--- config.mk ---
export PLATFORM = ihp-sg13g2
export DESIGN_NAME = enc16to4_req_flat
export DESIGN_NICKNAME = d
export VERILOG_FILES = /design/src/rtl/enc16to4_req_if.sv /design/src/rtl/enc16to4_req.sv /design/src/flat_wrapper.sv
export SDC_FILE = /design/constraint.sdc
export NUM_CORES = 1
export LEC_CHECK = 0
export BUFFER_PORTS_ARGS = -buffer_cell sg13g2_buf_2
export CORE_MARGIN = 20
export CORE_UTILIZATION = 40
export DETAILED_ROUTE_END_ITERATION = 6
export PLACE_DENSITY_LB_ADDON = 0.12
export SKIP_CTS_REPAIR_TIMING = 1
export SYNTH_ARGS = -nofsm -noshare
export SYNTH_HDL_FRONTEND = slang
export SYNTH_SLANG_ARGS = --single-unit
--- constraint.sdc ---
create_clock -name clk -period 2.2 [get_ports clk]
set_clock_uncertainty 0.2 [all_clocks]
set_input_delay 0.33 -clock clk [delete_from_list [all_inputs] [get_ports clk]]
set_output_delay 0.33 -clock clk [all_outputs]
set_load 0.01 [all_outputs]
--- src/rtl/enc16to4_req_if.sv ---
// Request/code bundle for the 16-to-4 request encoder.
// The slave side is the encoder itself; the master side feeds requests and consumes codes.
interface enc16to4_req_if;
    logic [15:0] in;
    logic        out_ready;
    logic        out_valid;
    logic        A;
    logic        B;
    logic        C;
    logic        D;
    logic [15:0] pending;
    logic        overrun;
    logic        busy;

    modport master (
        output in, out_ready,
        input  out_valid, A, B, C, D, pending, overrun, busy
    );

    modport slave (
        input  in, out_ready,
        output out_valid, A, B, C, D, pending, overrun, busy
    );
endinterface

--- src/rtl/enc16to4_req.sv ---
// Sequential 16-to-4 request encoder.
// Request pulses collect in a pending bitmap. The highest-numbered pending line
// moves into a one-entry output stage, which presents its code as {A,B,C,D}
// under a valid/ready handshake. A line held in the output stage is no longer
// pending, so a fresh pulse on it simply re-arms it and is not an overrun.
module enc16to4_req (
    input  logic            clk,
    input  logic            rst_n,
    enc16to4_req_if.slave   bus
);

    logic [15:0] pending_p1;
    logic [3:0]  code_p1;
    logic        vld_p1;
    logic        overrun_p1;

    logic [3:0]  sel;
    logic        load;
    logic [15:0] clr_mask;

    // Index of the highest set bit; only meaningful when v is non-zero.
    function automatic logic [3:0] msb_index(input logic [15:0] v);
        logic [3:0] idx;
        idx = 4'd0;
        for (int i = 0; i < 16; i++) begin
            if (v[i]) idx = i[3:0];
        end
        return idx;
    endfunction

    // Select the next line to issue and decide whether the output stage can take it.
    always_comb begin
        sel      = msb_index(pending_p1);
        load     = (|pending_p1) & (~vld_p1 | bus.out_ready);
        clr_mask = 16'h0000;
        if (load) clr_mask = 16'h0001 << sel;
    end

    // ---- stage p1: pending bitmap, output stage and overrun flag ----
    // Pending bits merge new pulses after the issued bit is removed, so a pulse
    // on the line being loaded in the same edge survives and is reissued later.
    always_ff @(posedge clk or negedge rst_n) begin
        if (!rst_n) begin
            pending_p1 <= 16'h0000;
            code_p1    <= 4'd0;
            vld_p1     <= 1'b0;
            overrun_p1 <= 1'b0;
        end else begin
            pending_p1 <= (pending_p1 & ~clr_mask) | bus.in;
            overrun_p1 <= |(bus.in & pending_p1 & ~clr_mask);
            if (load) begin
                code_p1 <= sel;
                vld_p1  <= 1'b1;
            end else if (vld_p1 && bus.out_ready) begin
                vld_p1  <= 1'b0;
            end
        end
    end

    // Drive the registered state onto the bus; busy is derived from that state.
    always_comb begin
        bus.pending   = pending_p1;
        bus.out_valid = vld_p1;
        bus.A         = code_p1[3];
        bus.B         = code_p1[2];
        bus.C         = code_p1[1];
        bus.D         = code_p1[0];
        bus.overrun   = overrun_p1;
        bus.busy      = (|pending_p1) | vld_p1;
    end

endmodule

--- src/flat_wrapper.sv ---
// flat-port wrapper written by rule: the top's interface ports become plain ports
module enc16to4_req_flat 
  (clk, rst_n, bus_in, bus_out_ready, bus_out_valid, bus_A, bus_B, bus_C, bus_D, bus_pending, bus_overrun, bus_busy);
  enc16to4_req_if bus_i ();
  input  logic clk;
  input  logic rst_n;
  input wire logic [$bits(bus_i.in)-1:0] bus_in;
  input wire logic [$bits(bus_i.out_ready)-1:0] bus_out_ready;
  output wire logic [$bits(bus_i.out_valid)-1:0] bus_out_valid;
  output wire logic [$bits(bus_i.A)-1:0] bus_A;
  output wire logic [$bits(bus_i.B)-1:0] bus_B;
  output wire logic [$bits(bus_i.C)-1:0] bus_C;
  output wire logic [$bits(bus_i.D)-1:0] bus_D;
  output wire logic [$bits(bus_i.pending)-1:0] bus_pending;
  output wire logic [$bits(bus_i.overrun)-1:0] bus_overrun;
  output wire logic [$bits(bus_i.busy)-1:0] bus_busy;
  assign bus_i.in = bus_in;
  assign bus_i.out_ready = bus_out_ready;
  assign bus_out_valid = bus_i.out_valid;
  assign bus_A = bus_i.A;
  assign bus_B = bus_i.B;
  assign bus_C = bus_i.C;
  assign bus_D = bus_i.D;
  assign bus_pending = bus_i.pending;
  assign bus_overrun = bus_i.overrun;
  assign bus_busy = bus_i.busy;
  enc16to4_req u_core (.clk(clk), .rst_n(rst_n), .bus(bus_i));
endmodule
==> metrics.cfg, run 1 <==
[global_routing]
grt_pass1_wl_mm = 8.524
grt_antenna_before_repair = 0
track_usage_pct = 5.662
grt_max_degree = 9
first_global_vias = 1342
overflow = 0

[hold_path]
hold_depth = 2
min_path_type = reg2reg
whs_endpoint = u_core.code_p1[3]$_DFFE_PN0P_
hp-start = u_core.code_p1[3]$_DFFE_PN0P_

[placement]
dp_hpwl_mm = 4.572
placed_area_sq_um = 2680
dp.cells = 194
place.gp.congestion = 0.5035
portBuffers = 41
dp_slack_ps = 466.0

[timing]
fin_ws_ps = 413.3
post-route-min-period_ps = 1787
setup_tns_ps = 0
setup_viol = 0
fanout_violations = 0
tightestPinTransition_ps = 287.3
drv_slew = 0
timing.final.crit_share_pct = 81.22
hold_viol = 0
slew_headroom_pct = 88.54
rsz0062_at_grt = false
holdWs_ps = 91.32
max_freq_mhz = 559.7

[finish]
antenna_cells = 0
drive_gt1_share_pct = 23.88
syn_to_final_growth_pct = 17.33
instances_no_fill = 201
utilization_pct = 50.41
final_nets = 220
fin_area_sq_um = 2763

[die]
core-area_sq_um = 5481
die_w_microns = 116.7
fp.dieH_microns = 116.7
start_util_pct = 42.97
n_tap_cell = 0
die_area_sq_um = 13630
rows = 19
ios = 42

[route]
drtPass1Iterations = 4
first_iter_violations = 101
avgViaCountPerCell = 6.368
antenna_left = 0
wl_per_cell_microns = 27.39
drcViolationCount = 0
vias = 1280
routed_wl_mm = 5.506

[logic_synthesis]
synth_cells = 149
synth_top_area_share_pct = 45.77
synth_area_per_cell_sq_um = 15.81
synth_cell_types = 27
netlist_top_cells_area = dfrbpq_1, o21ai_1, nand2b_1
synth.most_common_cell = dfrbpq_1
syn-num-nets = 168
synthTopCellsByCount = dfrbpq_1, o21ai_1, nor2_1
ys_seq_elements = 22
ys_seq_area_share_pct = 45.77
dominantRegCellSynth = dfrbpq_1
synth_area_sq_um = 2355
yosys_warnings = 1
synth_top_area_cell = dfrbpq_1

[critical_path]
crit_path_end_kind = flip-flop
r2r_slack_ps = 410
cp_max_fo = 8
cp_data_required_time_ps = 2060
max_stage_delay_ps = 290
crit_chain = buf_1 > nor4_1 > nand2_1 > nor4_1 > a21oi_1 > a221oi_1 > nand4_1
reg2reg_from = u_core.bus.pending[14]$_DFF_PN0_
path_delay_family = simple AND/OR/NAND/NOR gates
crit_arrival_ps = 1650
crit_path_start = u_core.bus.pending[14]$_DFF_PN0_
reg2reg_depth = 7
reg2reg_to = u_core.bus.overrun$_DFF_PN0_
cp_num_buf_inv = 1
worstSetupPathType = reg2reg
critPathSlowestCell = nor4_1
cp.depth = 7
start_kind = flip-flop
cp_common_cell = nor4_1

[clock_network]
cts_num_sinks = 22
clock_latency_ps = 190
h-tree-depth = 2
clock-root-buffer = buf_4
clk_pin_slew_worst_paths_ps = 50
cts_tree = done
numCtsBuffers = 5
cts_buffer_depth = 2

[power]
ir_drop_v = 0.002152
power.switching_mw = 0.1248
p_total_mw = 0.7334
intPower_mw = 0.6084
pwr-share-seq_pct = 68.3
power_density_nw_per_um2 = 265.4
cellLeakagePower_nw = 178.9
power_frac_clock_pct = 24.5
swShare_pct = 17.01
p_comb_share_pct = 7.2

[flow_run]
drv_cap = 0

[run_status]
status = complete, no violations

[power by group through the flow]
stage	sequential (mW)	clock (mW)	combinational, mW
4_1_cts	0.501	0.184	0.0539
3_3_place_gp	0.506	0	0.0533
2_1_floorplan	0.508	0	0.0270
6_report	0.501	0.180	0.0528
5_1_grt	0.501	0.198	0.0589
3_5_place_dp	0.507	0	0.0537
[layer usage]
layer	routed length [microns]	part of all wire [%]	track usage, %
Metal3	2677	49	9.651
Metal5	0	0	0
Metal2	2679	49	13.46
Metal4	149	2.7	0
[cell usage in the layout (no fill, tap or decap)]
| master | netlist | routed |
|---|---|---|
| buf_2 | 0 | 41 |
| inv_1 | 10 | 12 |
| or4_1 | 2 | 2 |
| buf_4 | 3 | 5 |
| nor2b_1 | 3 | 3 |
| nand4_1 | 3 | 3 |
| mux2_1 | 1 | 1 |
| or3_1 | 1 | 1 |
| nand3_1 | 5 | 5 |
| and2_1 | 4 | 4 |
| nand3b_1 | 1 | 1 |
| nor4_1 | 5 | 5 |
| nor4_2 | 1 | 1 |
| a221oi_1 | 5 | 5 |
| nor2_1 | 11 | 11 |
| nor3_2 | 1 | 1 |
| a21o_1 | 6 | 6 |
| nand2_1 | 9 | 9 |
| or2_1 | 7 | 7 |
| a22oi_1 | 5 | 5 |
| dfrbpq_1 | 22 | 22 |
| a21oi_1 | 9 | 9 |
| nor3_1 | 4 | 4 |
| nand2b_1 | 10 | 10 |
| and3_1 | 3 | 3 |
| buf_1 | 0 | 9 |
| o21ai_1 | 16 | 16 |
[worst register-to-register path: stages, from the launching register on]
cell and delay, ps:
dfrbpq_1 200, buf_1 150, nor4_1 290, nand2_1 160
nor4_1 220, a21oi_1 130, a221oi_1 180, nand4_1 110
[final cells by class]
class | count | area, sq um
Fill cell | 345 | 2718
Multi-Input combinational cell | 112 | 1110
Sequential cell | 22 | 1078
Timing Repair Buffer | 50 | 437.3
Clock buffer | 5 | 72.58
Inverter | 10 | 54.43
Clock inverter | 2 | 10.89
[sequential cells by signal, indices dropped and copies added, names as in the netlist]
name and count:
u_core.bus.out_valid 1, u_core.bus.overrun 1, u_core.bus.pending 16, u_core.code_p1 4
[worst max-delay path by stage]
stage	end	slack [ps]
floorplan	u_core.bus.overrun$_DFF_PN0_	610
global placement	u_core.bus.overrun$_DFF_PN0_	520
detailed placement	u_core.bus.overrun$_DFF_PN0_	470
CTS	u_core.bus.overrun$_DFF_PN0_	430
global route	u_core.bus.overrun$_DFF_PN0_	210
finish	u_core.bus.overrun$_DFF_PN0_	410
[logic make-up after synthesis]
logic type             count (synthesis)  share of synthesized area [%]
buffers and inverters                 15                          7.088
AO/OA/AOI/OAI                         41                          18.25
AND/OR/NAND/NOR                       70                          28.12
multiplexers                           1                         0.7705
flip-flops                            22                          45.77
Power figures use the tool's default switching activity.
==> inputs of run 2 (changes only) <==
==> constraint.sdc (replaced) <==
create_clock -name clk -period 1.5 [get_ports clk]
set_clock_uncertainty 0.2 [all_clocks]
set_input_delay 0.225 -clock clk [delete_from_list [all_inputs] [get_ports clk]]
set_output_delay 0.225 -clock clk [all_outputs]
set_load 0.01 [all_outputs]
==> metrics.cfg, run 2 (synthesis gave the netlist of run 1 again) <==
[critical_path]
crit_path_end_kind = flip-flop
cp_max_fo = 2  ; -6
crit_arrival_ps = 1460  ; -190 ps
start_kind = flip-flop
cp_data_required_time_ps = 1370  ; -690 ps
worstSetupPathType = reg2reg

[placement]
dp_slack_ps = -96.13  ; -562.2 ps
dp_hpwl_mm = 4.964  ; +8.6%
dp.cells = 225  ; +16%
portBuffers = 41  ; unchanged
place.gp.congestion = 0.5149  ; +2.3%

[timing]
rsz0062_at_grt = true
holdWs_ps = 6.056  ; -85.27 ps
tightestPinTransition_ps = 257.5  ; -29.82 ps
post-route-min-period_ps = 1590  ; -197.1 ps
fin_ws_ps = -89.63  ; -502.9 ps
hold_viol = 0  ; unchanged
setup_viol = 3  ; +3
timing.final.crit_share_pct = 106.0  ; +25 points
slew_headroom_pct = 89.73  ; +1.2 points
max_freq_mhz = 629.1  ; +12%
drv_slew = 0  ; unchanged
fanout_violations = 0  ; unchanged
setup_tns_ps = -234.5  ; -234.5 ps

[power]
cellLeakagePower_nw = 146.9  ; -18%
ir_drop_v = 0.001631  ; -24%
power_density_nw_per_um2 = 330.4  ; +24%

[route]
drcViolationCount = 0  ; unchanged
drtPass1Iterations = 4  ; unchanged
antenna_left = 0  ; unchanged
first_iter_violations = 156  ; +54%
wl_per_cell_microns = 24.93  ; -9.0%
routed_wl_mm = 6.332  ; +15%
vias = 1483  ; +16%
avgViaCountPerCell = 5.839  ; -8.3%

[die]
n_tap_cell = 0  ; unchanged
die_area_sq_um = 13630  ; unchanged
core-area_sq_um = 5481  ; unchanged
rows = 19  ; unchanged
start_util_pct = 42.97  ; unchanged
ios = 42  ; unchanged
die_w_microns = 116.7  ; unchanged
fp.dieH_microns = 116.7  ; unchanged

[finish]
final_nets = 272  ; +24%
drive_gt1_share_pct = 30.71  ; +6.8 points
utilization_pct = 62.10  ; +12 points
antenna_cells = 0  ; unchanged
syn_to_final_growth_pct = 44.53
final_cell_mix = buf_2, buf_1, o21ai_1, dfrbpq_1, dlygate4sd3_1
largest_register_ffs = 16  ; unchanged
layout_commonest_cell = buf_2
instances_no_fill = 254  ; +26%

[global_routing]
grt_antenna_before_repair = 0  ; unchanged
grt_pass1_wl_mm = 9.669  ; +13%
first_global_vias = 1442  ; +7.5%
track_usage_pct = 6.450  ; +0.79 points
overflow = 0  ; unchanged
grt_max_degree = 9  ; unchanged

[run_status]
status = finished, violations left
violations = negative setup slack

[clock_network]
numCtsBuffers = 5  ; unchanged
clk_pin_slew_worst_paths_ps = 50  ; about the same
h-tree-depth = 2  ; unchanged
clock-root-buffer = buf_4
clock_latency_ps = 200  ; about the same
cts_buffer_depth = 2  ; unchanged
cts_num_sinks = 22  ; unchanged
cts_tree = done

[hold_path]
min_path_type = in2reg

[flow_run]
drv_cap = 0  ; unchanged

[run 2: area by class of cell]
| cell class | instances | area [sq um] |
|---|---|---|
| Clock inverter | 2 | 10.89 |
| Timing Repair Buffer | 102 | 997.9 |
| Multi-Input combinational cell | 112 | 1172 |
| Clock buffer | 6 | 79.83 |
| Sequential cell | 22 | 1089 |
| Fill cell | 317 | 2077 |
| Inverter | 10 | 54.43 |
[run 2: per-stage QoR]
stage / total power [mW] / cell area [sq um]
2_1_floorplan: 0.7881 / 2371
3_5_place_dp: 0.8276 / 2934
6_report: 1.124 / 3404
3_3_place_gp: 0.8257 / 2934
4_1_cts: 1.106 / 3025
5_1_grt: 1.173 / 3404
[run 2: final timing paths]
path | from | end | slack, ps | cells past startpoint
min | bus_in[7] | u_core.bus.pending[7]$_DFF_PN0_ | 6 | 2
max in group asynchronous | rst_n | u_core.bus.pending[8]$_DFF_PN0_ | 700 | 2
min in group asynchronous | rst_n | u_core.bus.pending[4]$_DFF_PN0_ | 70 | 1
max reg2reg | u_core.bus.pending[11]$_DFF_PN0_ | u_core.bus.overrun$_DFF_PN0_ | -90 | 9
min reg2reg | u_core.code_p1[3]$_DFFE_PN0P_ | u_core.code_p1[3]$_DFFE_PN0P_ | 90 | 2
max | u_core.bus.pending[11]$_DFF_PN0_ | u_core.bus.overrun$_DFF_PN0_ | -90 | 9
[run 2: where the power goes]
group | internal, mW | switching, mW
clock network | 0.135 | 0.144
logic | 0.0598 | 0.0493
registers | 0.732 | 0.00469
[run 2: per-layer routing]
| layer | up-vias | track usage, % | routed length, microns | share of wire (%) |
|---|---|---|---|---|
| Metal5 | - | 0 | 0 | 0 |
| Metal4 | 0 | 0 | 277 | 4.4 |
| Metal3 | 54 | 10.22 | 2810 | 44 |
| Metal2 | 671 | 16.37 | 3244 | 51 |
| Metal1 | 758 | - | - | - |
[run 2: critical path, stage by stage, from the launching register on]
cell,delay (ps)
dfrbpq_2,210
or4_1,210
buf_1,80
nor3_2,110
nand3b_1,120
buf_2,110
nor4_2,110
nand2_1,100
a22oi_1,90
nand4_1,110
==> inputs of run 3 (changes only) <==
--- a/config.mk
+++ b/config.mk
@@ -9,6 +9,7 @@
 export CORE_MARGIN = 20
 export CORE_UTILIZATION = 40
 export DETAILED_ROUTE_END_ITERATION = 6
+export HOLD_SLACK_MARGIN = 0.1
 export PLACE_DENSITY_LB_ADDON = 0.12
 export SKIP_CTS_REPAIR_TIMING = 1
 export SYNTH_ARGS = -nofsm -noshare
==> metrics.cfg, run 3 (synthesis gave the netlist of run 1 again) <==
[die]
die_area_sq_um = 13630  ; unchanged
ios = 42  ; unchanged
start_util_pct = 42.97  ; unchanged
n_tap_cell = 0  ; unchanged
fp.dieH_microns = 116.7  ; unchanged
core-area_sq_um = 5481  ; unchanged
rows = 19  ; unchanged
die_w_microns = 116.7  ; unchanged

[flow_run]
drv_cap = 0  ; unchanged

[critical_path]
cp_data_required_time_ps = 1370  ; about the same
crit_path_end_kind = flip-flop
cp_max_fo = 2  ; unchanged
reg2reg_depth = 9  ; unchanged
reg2reg_from = u_core.bus.pending[11]$_DFF_PN0_
r2r_slack_ps = -90  ; about the same
start_kind = flip-flop
worstSetupPathType = reg2reg
crit_arrival_ps = 1460  ; about the same
reg2reg_to = u_core.bus.overrun$_DFF_PN0_

[route]
drt-metal2-wl_mm = 3.299  ; +1.7%
drtPass1Iterations = 4  ; unchanged
antenna_left = 0  ; unchanged
routed_wl_mm = 6.391  ; +0.93%
avgViaCountPerCell = 5.759  ; -1.4%
metal3_length_mm = 2.839  ; +1.0%
wl_per_cell_microns = 24.87  ; -0.25%
first_iter_violations = 118  ; -24%
drcViolationCount = 0  ; unchanged
metal4_wirelength_microns = 252  ; -9.0%
vias = 1480  ; -0.20%

[clock_network]
h-tree-depth = 2  ; unchanged
clock-root-buffer = buf_4
cts_tree = done
cts_buffer_depth = 2  ; unchanged
numCtsBuffers = 5  ; unchanged
cts_num_sinks = 22  ; unchanged
clock_latency_ps = 200  ; about the same
clk_pin_slew_worst_paths_ps = 50  ; about the same

[global_routing]
track_usage_pct = 6.450  ; unchanged
grt_antenna_before_repair = 0  ; unchanged
first_global_vias = 1442  ; unchanged
grt_max_degree = 9  ; unchanged
overflow = 0  ; unchanged
grt_pass1_wl_mm = 9.669  ; unchanged

[hold_path]
min_path_type = reg2reg
hold_depth = 2  ; unchanged
hp-start = u_core.code_p1[3]$_DFFE_PN0P_
whs_endpoint = u_core.code_p1[3]$_DFFE_PN0P_

[placement]
portBuffers = 41  ; unchanged
dp_hpwl_mm = 4.964  ; unchanged
place.gp.congestion = 0.5149  ; unchanged
dp_slack_ps = -96.13  ; unchanged

[power]
power_density_nw_per_um2 = 327.0  ; -1.0%
p_total_mw = 1.129  ; +0.41%
cellLeakagePower_nw = 145.7  ; -0.80%
ir_drop_v = 0.001631  ; about the same

[timing]
setup_viol = 3  ; unchanged
slew_headroom_pct = 89.73  ; about the same
fin_ws_ps = -89.01  ; +0.6210 ps
max_freq_mhz = 629.3  ; about the same
fanout_violations = 0  ; unchanged
rsz0062_at_grt = true
timing.final.crit_share_pct = 105.9  ; about the same
drv_slew = 0  ; unchanged
post-route-min-period_ps = 1589  ; -0.6210 ps
tightestPinTransition_ps = 257.5  ; +0.04959 ps
hold_viol = 0  ; unchanged

[finish]
largest_register_ffs = 16  ; unchanged
final_nets = 275  ; +1.1%
layout_commonest_cell = buf_2
final_cell_mix = buf_2, buf_1, dlygate4sd3_1
drive_gt1_share_pct = 30.35  ; -0.36 points
antenna_cells = 0  ; unchanged
syn_to_final_growth_pct = 46.61

[run_status]
violations = negative setup slack
status = finished, violations left

[run 3: area by class of cell]
cell class | count | area (sq um)
fillers | 308 | 2029
inverters | 10 | 54.43
flip-flops and latches | 22 | 1089
clock inverters | 2 | 10.89
repair buffers | 105 | 1047
multi-input cells | 112 | 1172
clock buffers | 6 | 79.83
[run 3: worst max-delay path by stage]
stage                                                start                            to  cells past startpoint
after floorplan           u_core.bus.pending[15]$_DFF_PN0_  u_core.bus.overrun$_DFF_PN0_                      8
after global placement    u_core.bus.pending[14]$_DFF_PN0_  u_core.bus.overrun$_DFF_PN0_                      7
after detailed placement  u_core.bus.pending[14]$_DFF_PN0_  u_core.bus.overrun$_DFF_PN0_                      7
after CTS                 u_core.bus.pending[10]$_DFF_PN0_                      bus_busy                      6
after global routing      u_core.bus.pending[15]$_DFF_PN0_  u_core.bus.overrun$_DFF_PN0_                      8
final                     u_core.bus.pending[11]$_DFF_PN0_  u_core.bus.overrun$_DFF_PN0_                      9
[run 3: per-stage QoR]
stage / hold slack [ps] / util [%] / TNS [ps] / area, sq um / std cells
6_report: 88.01 / 62.99 / -231.5 / 3453 / 257
5_1_grt: 110.8 / 62.99 / -691.5 / 3453 / 257
4_1_cts: -18.10 / 55.18 / -212.8 / 3025 / 233
3_5_place_dp: 82.75 / 53.53 / -96.13 / 2934 / 225
3_3_place_gp: 76.70 / 53.53 / -26.33 / 2934 / 225
2_1_floorplan: 87.48 / - / 0 / 2371 / 149
[run 3: critical path, stage by stage (launching register included)]
cell      delay, ps
dfrbpq_2        210
or4_1           210
buf_1            80
nor3_2          110
nand3b_1        120
buf_2           110
nor4_2          110
nand2_1         100
a22oi_1          90
nand4_1         110
[run 3: metal layers]
metal | global-route usage, % | up-vias | part of all wire [%]
Metal5 | 0 | - | 0
Metal4 | 0 | 0 | 3.9
Metal3 | 10.22 | 45 | 44
Metal2 | 16.37 | 671 | 52
Metal1 | - | 764 | -
[run 3: report_power, final]
| group | switching [mW] | internal [mW] |
|---|---|---|
| sequential | 0.00470 | 0.732 |
| clock | 0.144 | 0.135 |
| combinational | 0.0499 | 0.0640 |
| total | 0.199 | 0.930 |
